File: src/rtl/dds_sweep_ctrl_if.sv
// Tuning-word stream from the sweep controller to the DDS din port.
// Master drives word and valid, slave returns ready.
interface dds_sweep_ctrl_if #(
  parameter int G_FTW_WIDTH = 24
) ();
  logic [G_FTW_WIDTH-1:0] dout;
  logic                   dout_valid;
  logic                   dout_ready;

  modport master (
    output dout,
    output dout_valid,
    input  dout_ready
  );

  modport slave (
    input  dout,
    input  dout_valid,
    output dout_ready
  );
endinterface

File: src/rtl/dds_sweep_ctrl.sv
// Linear stepped DDS frequency sweep with per-step dwell and repeat.
// Define DDS_SWEEP_TRIANGLE_EN to enable the up/down (REV) sweep leg.
module dds_sweep_ctrl #(
  parameter int G_FTW_WIDTH   = 24,
  parameter int G_DWELL_WIDTH = 16
) (
  input  logic                     clk,
  input  logic                     reset,
  input  logic                     enable,
  input  logic [G_FTW_WIDTH-1:0]   start_ftw,
  input  logic [G_FTW_WIDTH-1:0]   stop_ftw,
  input  logic [G_FTW_WIDTH-1:0]   step_ftw,
  input  logic [G_DWELL_WIDTH-1:0] dwell,
  input  logic                     continuous,
  input  logic                     triangle,
  input  logic                     start,
  output logic                     busy,
  output logic                     done,
  dds_sweep_ctrl_if.master         dout_if
);

  localparam int W  = G_FTW_WIDTH;
  localparam int DW = G_DWELL_WIDTH;
  // Two guard bits keep ftw +/- step exact for any step magnitude
  localparam int XW = W + 2;

  localparam logic [1:0] S_IDLE = 2'd0;
  localparam logic [1:0] S_FWD  = 2'd1;
`ifdef DDS_SWEEP_TRIANGLE_EN
  localparam logic [1:0] S_REV  = 2'd2;
`endif

  logic [1:0]    state;
  logic [W-1:0]  ftw;
  logic [DW-1:0] dcnt;
  logic [W-1:0]  start_r;
  logic [W-1:0]  stop_r;
  logic [W-1:0]  step_r;
  logic [DW-1:0] dwell_r;
  logic          cont_r;
  logic          dir_up;

`ifdef DDS_SWEEP_TRIANGLE_EN
  logic          tri_r;
`else
  logic          unused_triangle;
  assign unused_triangle = triangle;
`endif

  logic                 hs;
  logic                 last;
  logic                 degen;
  logic [DW-1:0]        dwell_eff;
  logic signed [XW-1:0] xftw;
  logic signed [XW-1:0] xstep;
  logic signed [XW-1:0] xstart;
  logic signed [XW-1:0] xstop;
  logic signed [XW-1:0] fwd_next;
  logic                 fwd_past;

  assign hs        = dout_if.dout_valid & dout_if.dout_ready;
  assign dwell_eff = (dwell_r == '0) ? DW'(1) : dwell_r;
  assign last      = (dcnt == dwell_eff - DW'(1));
  assign degen     = (step_r == '0) || (start_r == stop_r);

  assign xftw   = {{2{ftw[W-1]}}, ftw};
  assign xstart = {{2{start_r[W-1]}}, start_r};
  assign xstop  = {{2{stop_r[W-1]}}, stop_r};
  assign xstep  = {2'b00, step_r};

  assign fwd_next = dir_up ? xftw + xstep : xftw - xstep;
  assign fwd_past = dir_up ? (fwd_next > xstop)
                           : (fwd_next < xstop);

`ifdef DDS_SWEEP_TRIANGLE_EN
  logic signed [XW-1:0] rev_next;
  logic                 rev_past;

  assign rev_next = dir_up ? xftw - xstep : xftw + xstep;
  assign rev_past = dir_up ? (rev_next < xstart)
                           : (rev_next > xstart);
`endif

  assign dout_if.dout       = ftw;
  assign dout_if.dout_valid = (state != S_IDLE);
  assign busy               = (state != S_IDLE);

  always_ff @(posedge clk or posedge reset) begin
    if (reset) begin
      state   <= S_IDLE;
      ftw     <= '0;
      dcnt    <= '0;
      start_r <= '0;
      stop_r  <= '0;
      step_r  <= '0;
      dwell_r <= '0;
      cont_r  <= 1'b0;
      dir_up  <= 1'b0;
      done    <= 1'b0;
`ifdef DDS_SWEEP_TRIANGLE_EN
      tri_r   <= 1'b0;
`endif
    end else begin
      done <= 1'b0;
      if (!enable) begin
        state <= S_IDLE;
        dcnt  <= '0;
      end else begin
        unique case (state)
          S_IDLE: begin
            if (start) begin
              start_r <= start_ftw;
              stop_r  <= stop_ftw;
              step_r  <= step_ftw;
              dwell_r <= dwell;
              cont_r  <= continuous;
              dir_up  <= ($signed(stop_ftw) >= $signed(start_ftw));
`ifdef DDS_SWEEP_TRIANGLE_EN
              tri_r   <= triangle;
`endif
              ftw     <= start_ftw;
              dcnt    <= '0;
              state   <= S_FWD;
            end
          end
          S_FWD: begin
            if (hs) begin
              if (!last) begin
                dcnt <= dcnt + DW'(1);
              end else begin
                dcnt <= '0;
                if (!degen && !fwd_past) begin
                  ftw <= fwd_next[W-1:0];
`ifdef DDS_SWEEP_TRIANGLE_EN
                end else if (tri_r && !degen && !rev_past) begin
                  // turn around without repeating the stop-side word
                  state <= S_REV;
                  ftw   <= rev_next[W-1:0];
`endif
                end else if (cont_r) begin
                  ftw <= start_r;
                end else begin
                  state <= S_IDLE;
                  done  <= 1'b1;
                end
              end
            end
          end
`ifdef DDS_SWEEP_TRIANGLE_EN
          S_REV: begin
            if (hs) begin
              if (!last) begin
                dcnt <= dcnt + DW'(1);
              end else begin
                dcnt <= '0;
                if (!rev_past) begin
                  ftw <= rev_next[W-1:0];
                end else if (cont_r) begin
                  ftw   <= start_r;
                  state <= S_FWD;
                end else begin
                  state <= S_IDLE;
                  done  <= 1'b1;
                end
              end
            end
          end
`endif
          default: state <= S_IDLE;
        endcase
      end
    end
  end

endmodule

File: src/flat_wrapper.sv
// flat-port wrapper written by rule: the top's interface ports become plain ports
module dds_sweep_ctrl_flat 
#(
  parameter int G_FTW_WIDTH   = 24,
  parameter int G_DWELL_WIDTH = 16
)
  (clk, reset, enable, start_ftw, stop_ftw, step_ftw, dwell, continuous, triangle, start, busy, done, dout_if_dout, dout_if_dout_valid, dout_if_dout_ready);
  dds_sweep_ctrl_if #(.G_FTW_WIDTH(G_FTW_WIDTH)) dout_if_i ();
  input  logic clk;
  input  logic reset;
  input  logic enable;
  input  logic [G_FTW_WIDTH-1:0] start_ftw;
  input  logic [G_FTW_WIDTH-1:0] stop_ftw;
  input  logic [G_FTW_WIDTH-1:0] step_ftw;
  input  logic [G_DWELL_WIDTH-1:0] dwell;
  input  logic continuous;
  input  logic triangle;
  input  logic start;
  output logic busy;
  output logic done;
  output wire logic [$bits(dout_if_i.dout)-1:0] dout_if_dout;
  output wire logic [$bits(dout_if_i.dout_valid)-1:0] dout_if_dout_valid;
  input wire logic [$bits(dout_if_i.dout_ready)-1:0] dout_if_dout_ready;
  assign dout_if_dout = dout_if_i.dout;
  assign dout_if_dout_valid = dout_if_i.dout_valid;
  assign dout_if_i.dout_ready = dout_if_dout_ready;
  dds_sweep_ctrl #(.G_FTW_WIDTH(G_FTW_WIDTH), .G_DWELL_WIDTH(G_DWELL_WIDTH)) u_core (.clk(clk), .reset(reset), .enable(enable), .start_ftw(start_ftw), .stop_ftw(stop_ftw), .step_ftw(step_ftw), .dwell(dwell), .continuous(continuous), .triangle(triangle), .start(start), .busy(busy), .done(done), .dout_if(dout_if_i));
endmodule
File: config.mk
export PLATFORM = ihp-sg13g2
export DESIGN_NAME = dds_sweep_ctrl_flat
export DESIGN_NICKNAME = d
export VERILOG_FILES = /design/src/rtl/dds_sweep_ctrl_if.sv /design/src/rtl/dds_sweep_ctrl.sv /design/src/flat_wrapper.sv
export SDC_FILE = /design/constraint.sdc
export NUM_CORES = 1
export LEC_CHECK = 0
export CAP_MARGIN = 10
export CORE_MARGIN = 20
export CORE_UTILIZATION = 25
export CTS_CLUSTER_SIZE = 7
export DETAILED_ROUTE_END_ITERATION = 10
export DONT_BUFFER_PORTS = 1
export PLACE_DENSITY = 0.5
export REMOVE_ABC_BUFFERS = 1
export SYNTH_ARGS = -nofsm -noshare
export SYNTH_HDL_FRONTEND = slang
export SYNTH_SLANG_ARGS = --single-unit
File: constraint.sdc
create_clock -name clk -period 3.35 [get_ports clk]
set_input_delay 0.335 -clock clk [delete_from_list [all_inputs] [get_ports clk]]
set_output_delay 0.335 -clock clk [all_outputs]
set_load 0.02 [all_outputs]
==> results of run 1 <==
-- worst register-to-register path, stage delays in order (launching register included) --
cell and delay, ps:
dfrbpq_1 180, buf_1 130, buf_1 140, or2_1 110, nor2_1 60, a221oi_1 150, nand4_1 190, a21o_1 170
a221oi_1 140, buf_2 140, buf_1 140, or4_1 120, nand4_1 140, a221oi_1 170, and4_1 210, a221oi_1 70
o21ai_1 110, a221oi_1 110, o21ai_1 130, a221oi_1 140, o21ai_1 150, and3_2 190, nor2_2 40, o21ai_1 120
buf_4 160, buf_16 90, mux2_1 150
-- state kept, by name, summed over array words and instances, names as in the netlist --
| name | count |
|---|---|
| u_core.dout_if.dout | 24 |
| u_core.start_r | 24 |
| u_core.step_r | 24 |
| u_core.stop_r | 24 |
| u_core.dcnt | 16 |
| u_core.dwell_r | 16 |
| u_core.cont_r | 1 |
| u_core.dir_up | 1 |
| u_core.done | 1 |
| u_core.state | 1 |
-- through the flow --
step / cell area (um2) / instances
final: 26500 / 1977
after global placement: 23700 / 1889
after detailed placement: 23700 / 1889
after floorplan: 19700 / 1400
after global routing: 26500 / 1977
after CTS: 26300 / 1970
-- final cells by class --
cell class              count  area [um2]  area share (%)
repair buffers            524        4370            16.5
inverters                  82         448            1.69
clock inverters             4        21.8          0.0823
multi-input cells        1186       12900            48.8
clock buffers              49        2220            8.40
flip-flops and latches    132        6480            24.5
-- placed cells by master, fill, tap and decap left out, types with 4 or more instances in the layout --
cell type / Yosys / layout
dfrbpq_1: 132 / 126
buf_1: 150 / 437
buf_16: 3 / 51
a21o_1: 22 / 21
a21oi_2: 3 / 9
nand3_1: 65 / 65
or3_1: 8 / 8
nand2_1: 121 / 119
buf_4: 15 / 11
xor2_1: 41 / 41
and2_1: 34 / 34
inv_1: 82 / 85
nand2_2: 2 / 4
and4_1: 17 / 15
xnor2_1: 89 / 89
nor2_1: 125 / 123
a21oi_1: 74 / 68
dfrbpq_2: 0 / 6
o21ai_1: 126 / 126
nor4_2: 3 / 5
nand3b_1: 11 / 11
nand2b_1: 39 / 39
and3_1: 14 / 14
mux2_1: 101 / 99
or2_1: 22 / 22
nor3_1: 64 / 63
nor2b_1: 31 / 31
nand4_1: 41 / 41
a221oi_1: 44 / 44
buf_8: 9 / 19
or4_1: 13 / 13
buf_2: 25 / 55
a22oi_1: 37 / 37
nor4_1: 33 / 31
-- power groups by stage --
stage,registers (W),clock network [W],logic [W]
3_5_place_dp,0.00293,0,0.00580
3_3_place_gp,0.00293,0,0.00574
6_report,0.00291,0.00287,0.00608
4_1_cts,0.00292,0.00288,0.00597
5_1_grt,0.00296,0.00297,0.00670
2_1_floorplan,0.00302,0,0.00328
-- per-layer routing --
metal	routed length, um	GRT usage (%)
Metal2	30700	16.5
Metal3	26800	11.4
Metal4	1680	0.0646
Metal5	0	0
-- cell families (layout without fill, tap and decap cells) --
group / after synthesis / in the layout
buf+inv: 284 / 659
xor+xnor: 130 / 130
simple gates: 649 / 649
compound gates: 306 / 306
mux: 101 / 101
flops: 132 / 132
-- how the worst max path moves through the flow --
stage,startpoint,end,slack (ps),cells past startpoint
final,u_core.step_r[5],u_core.dout_if.dout[12],-450,26
after global routing,u_core.step_r[1],u_core.dout_if.dout[6],-710,27
after CTS,u_core.step_r[3],u_core.dout_if.dout[12],-460,28
after detailed placement,u_core.step_r[0],u_core.dout_if.dout[12],-680,28
after global placement,u_core.step_r[0],u_core.dout_if.dout[10],-560,25
after floorplan,u_core.dir_up,u_core.dout_if.dout[0],-2640,20
-- repair_timing --
| item | in CTS | in global routing |
|---|---|---|
| cloned | 0 | 0 |
| setup buffers | 28 | 10 |
| setup endpoints to repair | 26 | 26 |
| pin swaps | 41 | 31 |
| resized for setup | 33 | 16 |
==> impl_results.md, run 1 <==
* CP Data Required Time at 3520 ps
* Critical R2R Capture: u_core.dout_if.dout[12]
* Most frequent CP cell: a221oi_1
* Worst slack, placed at -684 ps
* Nets at 2,070
* DRC viols at 0
* Leakage power figure at 3840 nW
* Hold/Removal Path Class: primary input to register
* Final RePlAce weighted congestion at 0.509
* Setup ws final at -449 ps
* Crit-path leading delay family: compound AO/OA/AOI/OAI gates
* Grt ovf at 0
* Tot GR Track Use at 6.85%
* Clock sink total at 132
* Worst r2r src: u_core.step_r[5]
* Highest net fanout along the worst path at 8
* Net Sw Frac at 36.1%
* Synth top area cells: dfrbpq_1 (30%), mux2_1 (8.5%), xnor2_1 (6.0%)
* Hold depth at 2
* Worst Reg-to-Reg Cells at 26
* Vias/cell at 6.24
* CTS max path bufs at 3
* Final Max Slew Viols at 0
* Initial Utilization at 25.3%
* Fin Hold WS at 139 ps
* Hold buffer count at cts at 0
* HP Start: enable
* Synth warn at 1
* Die area at 112,000 um2
* Final period utilization at 113%
* CTS H-tree depth at 5
* Cells after synthesis at 1,602
* Switching power at 0.00428 W
* Cell taking the most area after synthesis: dfrbpq_1
* Setup violators final at 26
* Pwr/cell area at 448 nW/um2
* Worst-Skew Late Latency at 290 ps
* Vias at 12,327
* Final Skew at 8.46 ps
* Die width at 334 um
* Post-synthesis xor/xnor area fraction at 8.73%
* Antenna violations before repair at 0
* Pint at 0.00758 W
* Num CTS Buffers at 49
* Mapped Avg Cell Area at 13.5 um2
* Largest family of logic cells by synthesized area: simple AND/OR/NAND/NOR gates
* Seq/Total Area, Yosys at 29.9%
* Antenna Nets Post-Route at 0
* IO Count at 122
* Max stage delay on crit path at 210 ps
* Pin count of the biggest net entering global routing at 17
* RSZ-0062 raised after global routing: yes
* Dominant synthesized flop cell: dfrbpq_1
* Worst-path clk slew at 20 ps
* Simple-gate area share of the yosys netlist at 27.4%
* Most common cell in the netlist: buf_1
* Vias in the first global route at 12,475
* Final min period at 3800 ps
* Tap Cells at 0
* Setup crit start kind: register
* # diodes at 0
* Logic pwr share at 51.3%
* Hold Path End: u_core.dcnt[0]
* CTS root buffer: buf_16
* CTS tree: built
* Avg WL per Cell at 29.9 um
* IO buf count at 0
* Fin util at 30.9%
* Die Y at 334 um
* Synth top area share at 29.9%
* Share of cells above drive strength 1 at 8.85%
* Mux share of post-synthesis cell area at 8.48%
* Failing checks: fanout limit, setup timing
* Status: complete, but fails checks
* Slowest CP cell: and4_1
* Count of cell types in the netlist at 37
* Max_cap viols at 0
* Peak supply drop at 20.0 mV
* P&R area growth vs syn at 22.3%
* Clock power share at 24.2%
* Crit end category: register
* Hpwl dp at 49.2 mm
* Buf+Inv Stages, Crit Path at 6
* Worst slew pin tran at 356 ps
* Flop pwr share at 24.5%
* Compound-cell area share of the yosys netlist at 14.7%
* R2r setup slk at -450 ps
* Fmax at 263 MHz
* Arrival time worst endpoint at 3970 ps
* Pwr Total at 0.0119 W
* Core area at 85,500 um2
* Synthesized area at 21,600 um2
* Commonest cells post-synth: buf_1 (150), dfrbpq_1 (132), o21ai_1 (126)
* Final WL at 59.1 mm
* Setup TNS at -11,030 ps
* Crit Path Class: register to register
* #FFs+latches synth at 132
* Row count at 77
* Layout filler cell count at 5,794
* Drt pass-1 iters at 4
* Global-route wire length before repair at 88.4 mm
* Max-fanout violation count at 1
* Final Hold Viols at 0
* Slew headroom at 85.8%
* Initial DRC Count at 658
Power figures use the tool's default switching activity.
==> run 2: changes to the inputs <==
- ABC_AREA: default -> 1
- PLACE_DENSITY: 0.5 -> 0.51
==> run 2 against run 1 <==
Die area is 21% lower. The flow still finishes with violations (fanout limit, setup timing). Setup slack better by 27 ps. Register-to-register slack better by 30 ps.
==> impl_results.md, run 2 <==
* Status: complete, but fails checks (unchanged)
* Failing checks: fanout limit, setup timing (unchanged)
* Avg WL per Cell at 27.2 um (was 29.9 um)
* Worst slack, placed at -530 ps (was -684 ps)
* Count of cell types in the netlist at 35 (was 37)
* Slew headroom at 88.8% (was 85.8%)
* CTS tree: built (unchanged)
* CTS max path bufs at 3 (unchanged)
* Hold depth at 2 (unchanged)
* RSZ-0062 raised after global routing: yes (unchanged)
* Tot GR Track Use at 6.32% (was 6.85%)
* Pin count of the biggest net entering global routing at 17 (unchanged)
* Share of cells above drive strength 1 at 13.6% (was 8.85%)
* Final period utilization at 113% (about the same)
* Global-route wire length before repair at 63.6 mm (was 88.4 mm)
* Antenna violations before repair at 0 (unchanged)
* Row count at 67 (was 77)
* Max-fanout violation count at 1 (unchanged)
* R2r setup slk at -420 ps (was -450 ps)
* P&R area growth vs syn at 22.4% (was 22.3%)
* HP Start: stop_ftw[21] (was enable)
* Vias at 8,776 (was 12,327)
* Cell taking the most area after synthesis: dfrbpq_1 (unchanged)
* Highest net fanout along the worst path at 5 (was 8)
* Most common cell in the netlist: nand2_1 (was buf_1)
* Cells after synthesis at 1,252 (was 1,602)
* Final min period at 3770 ps (was 3800 ps)
* Synth top area share at 39.1% (was 29.9%)
* Finished Layout Cells at 1,555 (was 1,977)
* Die width at 297 um (was 334 um)
* Layout filler cell count at 4,428 (was 5,794)
* Buf+Inv Stages, Crit Path at 8 (was 6)
* Nets at 1,648 (was 2,070)
* Critical R2R Capture: u_core.dout_if.dout[14] (was u_core.dout_if.dout[12])
* Final Skew at 6.14 ps (was 8.46 ps)
* Setup violators final at 26 (unchanged)
* Setup ws final at -422 ps (was -449 ps)
* Num CTS Buffers at 49 (unchanged)
* Hpwl dp at 35.2 mm (was 49.2 mm)
* Commonest non-fill, non-tap cell in the layout: buf_1 (unchanged)
* Area after DPL at 18,100 um2 (was 23,700 um2)
* Crit-path leading delay family: simple AND/OR/NAND/NOR gates (was compound AO/OA/AOI/OAI gates)
* Antenna Nets Post-Route at 0 (unchanged)
* Tap Cells at 0 (unchanged)
* IO Count at 122 (unchanged)
* DRT Metal2 WL at 21.4 mm (was 30.7 mm)
* Metal4 WL at 1.17 mm (was 1.68 mm)
* Final WL at 42.2 mm (was 59.1 mm)
* Fin util at 31.1% (was 30.9%)
* Dominant synthesized flop cell: dfrbpq_1 (unchanged)
* # diodes at 0 (unchanged)
* Hold Path End: u_core.stop_r[21] (was u_core.dcnt[0])
* Most frequent CP cell: nand2_1 (was a221oi_1)
* Worst r2r src: u_core.step_r[1] (was u_core.step_r[5])
* Final RePlAce weighted congestion at 0.494 (was 0.509)
* Post-route cell area at 20,200 um2 (was 26,500 um2)
* CTS H-tree depth at 5 (unchanged)
* IO buf count at 0 (unchanged)
* Hold buffer count at cts at 0 (unchanged)
* Vias/cell at 5.64 (was 6.24)
* Die Y at 297 um (was 334 um)
* Crit Path Class: register to register (unchanged)
* Max stage delay on crit path at 180 ps (was 210 ps)
* CTS root buffer: buf_8 (was buf_16)
* Max_cap viols at 0 (unchanged)
* Worst Reg-to-Reg Cells at 48 (was 26)
* Commonest cells post-synth: nand2_1 (194), nor2_1 (181), inv_1 (168) (was buf_1 (150), dfrbpq_1 (132), o21ai_1 (126))
* Final Hold Viols at 0 (unchanged)
* Final Max Slew Viols at 0 (unchanged)
* Initial DRC Count at 497 (was 658)
* Grt ovf at 0 (unchanged)
* Seq/Total Area, Yosys at 39.1% (was 29.9%)
* Mapped Avg Cell Area at 13.2 um2 (was 13.5 um2)
* Synth top area cells: dfrbpq_1 (39%), nand2_1 (8.5%), nor2_1 (8.0%) (was dfrbpq_1 (30%), mux2_1 (8.5%), xnor2_1 (6.0%))
* Worst-path clk slew at 30 ps (was 20 ps)
* #FFs+latches synth at 132 (unchanged)
* Worst slew pin tran at 281 ps (was 356 ps)
* Initial Utilization at 25.4% (was 25.3%)
* DRC viols at 0 (unchanged)
* Fmax at 265 MHz (was 263 MHz)
* Commonest cells after routing, fill and taps aside: buf_1 (266), nand2_1 (180), inv_1 (167) (was buf_1 (437), o21ai_1 (126), dfrbpq_1 (126))
* Crit end category: register (unchanged)
* Clock sink total at 132 (unchanged)
* Setup crit start kind: register (unchanged)
* Arrival time worst endpoint at 4030 ps (was 3970 ps)
* Routed wl Metal3 at 19.7 mm (was 26.8 mm)
* Die area at 88,300 um2 (was 112,000 um2)
* Cell count after placement at 1,476 (was 1,889)
* Synth warn at 1 (unchanged)
* Core area at 65,000 um2 (was 85,500 um2)
* CP Data Required Time at 3610 ps (was 3520 ps)
* Vias in the first global route at 9,149 (was 12,475)
* Worst-Skew Late Latency at 370 ps (was 290 ps)
* Drt pass-1 iters at 4 (unchanged)
* Hold/Removal Path Class: primary input to register (unchanged)
* Slowest CP cell: dfrbpq_2 (was and4_1)
* Synthesized area at 16,500 um2 (was 21,600 um2)
-- run 2: cell count changes after synthesis, sizes merged, moves of 30 or more --
cell    change
xnor2      -30
nand2      +99
mux2       -72
a221oi     -42
o21ai      -56
a21oi      -30
inv        +90
nor2      +104
buf       -162
-- run 2: per-layer routing --
metal / share of wire, % / track usage [%] / up-vias
Metal3: 47 / 10.7 / 130
Metal1: - / - / 4712
Metal2: 51 / 14.9 / 3930
Metal5: 0.13 / 0 / -
Metal4: 2.8 / 0.135 / 4
-- run 2: cells by family (layout without fill, tap and decap cells) --
group / count (synthesis) / after routing / synth area share [%]
buffers and inverters: 212 / 515 / 8.71
AND/OR/NAND/NOR: 644 / 644 / 32.7
flip-flops: 132 / 132 / 39.1
XOR/XNOR: 83 / 83 / 7.29
multiplexers: 29 / 29 / 3.18
AO/OA/AOI/OAI: 152 / 152 / 8.93
-- run 2: how the worst max path moves through the flow --
stage	start	end	slack, ps	cells after the start
floorplan	u_core.dir_up	u_core.dout_if.dout[0]	-670	44
global placement	u_core.step_r[0]	u_core.dout_if.dout[0]	-460	44
detailed placement	u_core.step_r[0]	u_core.dout_if.dout[7]	-530	44
CTS	u_core.step_r[1]	u_core.dout_if.dout[10]	-440	43
global route	u_core.step_r[1]	u_core.dout_if.dout[1]	-820	44
finish	u_core.step_r[1]	u_core.dout_if.dout[14]	-420	48
-- run 2: area by class of cell --
type / count / area, um2 / share of cell area (%)
clock buffers: 49 / 1500 / 7.44
inverters: 172 / 978 / 4.84
flip-flops and latches: 132 / 6470 / 32.0
multi-input cells: 908 / 8810 / 43.6
clock inverters: 4 / 21.8 / 0.108
repair buffers: 290 / 2440 / 12.1
-- run 2: what timing repair did --
action                     in CTS  in global routing
setup buffers                  18                  9
pin swaps                      13                 31
resized for setup              40                 26
setup endpoints to repair      26                 32
-- run 2: metrics by stage --
stage / TNS [ps] / hold slack [ps]
4_1_cts: -11010 / 43.1
2_1_floorplan: -16400 / 270
6_report: -10440 / 75.6
3_3_place_gp: -11170 / 287
5_1_grt: -20860 / 34.4
3_5_place_dp: -12640 / 293
Power of run 2 is left out: the tool's default activity adds up to more than one toggle a clock period on the data nets, which glitch-free logic cannot reach.
==> run 3: changes to the inputs <==
- GPL_TIMING_DRIVEN: default -> 0
==> run 3 against run 2 <==
The flow still finishes with violations (fanout limit, setup timing). Clock skew increased by 6.4 ps. Highest routed layer unchanged. Final cell count decreased by 3.9%. Fmax is 7.2% lower. Setup slack lost 290 ps. Via count rose by 1.4%. First-iteration DRC count down 18%. Count of clock-buffer cells in the layout stayed put.
==> impl_results.md, run 3 (same netlist as run 2, synthesis figures left out) <==
* Commonest cells after routing, fill and taps aside: buf_1 (208), nand2_1 (171), inv_1 (163) (was buf_1 (266), nand2_1 (180), inv_1 (167))
* Antenna Nets Post-Route at 0 (unchanged)
* Arrival time worst endpoint at 4320 ps (was 4030 ps)
* Layout filler cell count at 4,397 (was 4,428)
* Vias/cell at 5.95 (was 5.64)
* Core area at 65,000 um2 (unchanged)
* Final RePlAce weighted congestion at 0.494 (about the same)
* Max_cap viols at 0 (unchanged)
* Avg WL per Cell at 29.3 um (was 27.2 um)
* Tot GR Track Use at 6.42% (was 6.32%)
* Row count at 67 (unchanged)
* Final Skew at 12.5 ps (was 6.14 ps)
* Vias at 8,900 (was 8,776)
* Worst slew pin tran at 364 ps (was 281 ps)
* Crit end category: register (unchanged)
* Final min period at 4060 ps (was 3770 ps)
* Initial DRC Count at 410 (was 497)
* Die width at 297 um (unchanged)
* Slew headroom at 85.5% (was 88.8%)
* Final Max Slew Viols at 0 (unchanged)
* Hold buffer count at cts at 0 (unchanged)
* Die Y at 297 um (unchanged)
* Worst-Skew Late Latency at 380 ps (was 370 ps)
* Initial Utilization at 25.4% (unchanged)
* Setup crit start kind: register (unchanged)
* Drt pass-1 iters at 4 (unchanged)
* IO buf count at 0 (unchanged)
* CTS root buffer: buf_8 (unchanged)
* Status: complete, but fails checks (unchanged)
* Post-route cell area at 19,900 um2 (was 20,200 um2)
* Max-fanout violation count at 1 (unchanged)
* Max stage delay on crit path at 200 ps (was 180 ps)
* CTS max path bufs at 3 (unchanged)
* Routed wl Metal3 at 19.8 mm (was 19.7 mm)
* Final Hold Viols at 0 (unchanged)
* Setup violators final at 26 (unchanged)
* Nets at 1,588 (was 1,648)
* Clock sink total at 132 (unchanged)
* Final WL at 43.8 mm (was 42.2 mm)
* Pin count of the biggest net entering global routing at 17 (unchanged)
* Final period utilization at 121% (was 113%)
* DRT Metal2 WL at 22.4 mm (was 21.4 mm)
* DRC viols at 0 (unchanged)
* Highest net fanout along the worst path at 8 (was 5)
* # diodes at 0 (unchanged)
* Most frequent CP cell: nand2_2 (was nand2_1)
* Slowest CP cell: buf_1 (was dfrbpq_2)
* Vias in the first global route at 8,891 (was 9,149)
* Share of cells above drive strength 1 at 15.6% (was 13.6%)
* Area after DPL at 16,700 um2 (was 18,100 um2)
* Hold/Removal Path Class: primary input to register (unchanged)
* RSZ-0062 raised after global routing: yes (unchanged)
* CTS H-tree depth at 5 (unchanged)
* Die area at 88,300 um2 (unchanged)
* Hpwl dp at 34.3 mm (was 35.2 mm)
* Tap Cells at 0 (unchanged)
* CP Data Required Time at 3600 ps (was 3610 ps)
* Failing checks: fanout limit, setup timing (unchanged)
* Antenna violations before repair at 0 (unchanged)
* IO Count at 122 (unchanged)
* Setup ws final at -715 ps (was -422 ps)
* Global-route wire length before repair at 64.1 mm (was 63.6 mm)
* Metal4 WL at 1.65 mm (was 1.17 mm)
* Fmax at 246 MHz (was 265 MHz)
* Worst slack, placed at -2100 ps (was -530 ps)
* Num CTS Buffers at 49 (unchanged)
* Commonest non-fill, non-tap cell in the layout: buf_1 (unchanged)
* Grt ovf at 0 (unchanged)
* Setup TNS at -17,950 ps (was -10,440 ps)
* Worst-path clk slew at 20 ps (was 30 ps)
* Crit Path Class: register to register (unchanged)
* Fin util at 30.6% (was 31.1%)
* CTS tree: built (unchanged)
* P&R area growth vs syn at 20.4% (was 22.4%)
-- run 3: changes by cell type in the layout (fill, tap and decap cells not counted), sizes merged --
cell / delta
buf: -60
-- run 3: layout make-up --
class | instances | area [um2] | area share, %
Clock inverter | 4 | 21.8 | 0.109
Multi-Input combinational cell | 908 | 8870 | 44.6
Timing Repair Buffer | 230 | 2020 | 10.1
Inverter | 172 | 1000 | 5.04
Clock buffer | 49 | 1500 | 7.56
Sequential cell | 132 | 6470 | 32.5
-- run 3: path summary, 6_finish.rpt --
kind / start / end / slack [ps] / cells after the start
hold reg to reg: u_core.dwell_r[0] / u_core.dwell_r[0] / 300 / 2
setup reg to reg: u_core.dir_up / u_core.dout_if.dout[0] / -710 / 48
setup / recovery: u_core.dir_up / u_core.dout_if.dout[0] / -710 / 48
max in group asynchronous: reset / u_core.dcnt[6] / 2380 / 4
min in group asynchronous: reset / u_core.stop_r[8] / 380 / 2
hold / removal: dwell[4] / u_core.dwell_r[4] / 70 / 2
-- run 3: critical path, delay by kind of cell, from the launching register on --
family,cells,cell delay (ps)
and+or+nand+nor,27,1870
buffers and inverters,18,1480
xor gates and xnor gates,2,280
DFF,1,190
AOI/OAI and AO/OA,1,90
-- run 3: metal layers --
layer,global-route usage [%],part of all wire (%)
Metal2,15.6,51
Metal3,10.6,45
Metal4,0.0193,3.8
Metal5,0,0.073
-- run 3: metrics by stage --
step                      std cells  hold slack [ps]
final                          1495             68.9
after global routing           1495             30.0
after CTS                      1466             43.2
after detailed placement       1295              289
after global placement         1212              284
after floorplan                1212              270
-- run 3: repair_timing --
action	4_1_cts	5_1_grt
setup buffers	123	40
pin swaps	56	44
gates resized for setup	93	31
setup endpoints to repair	29	35
cloned	0	0
Power of run 3 is left out for the same reason.
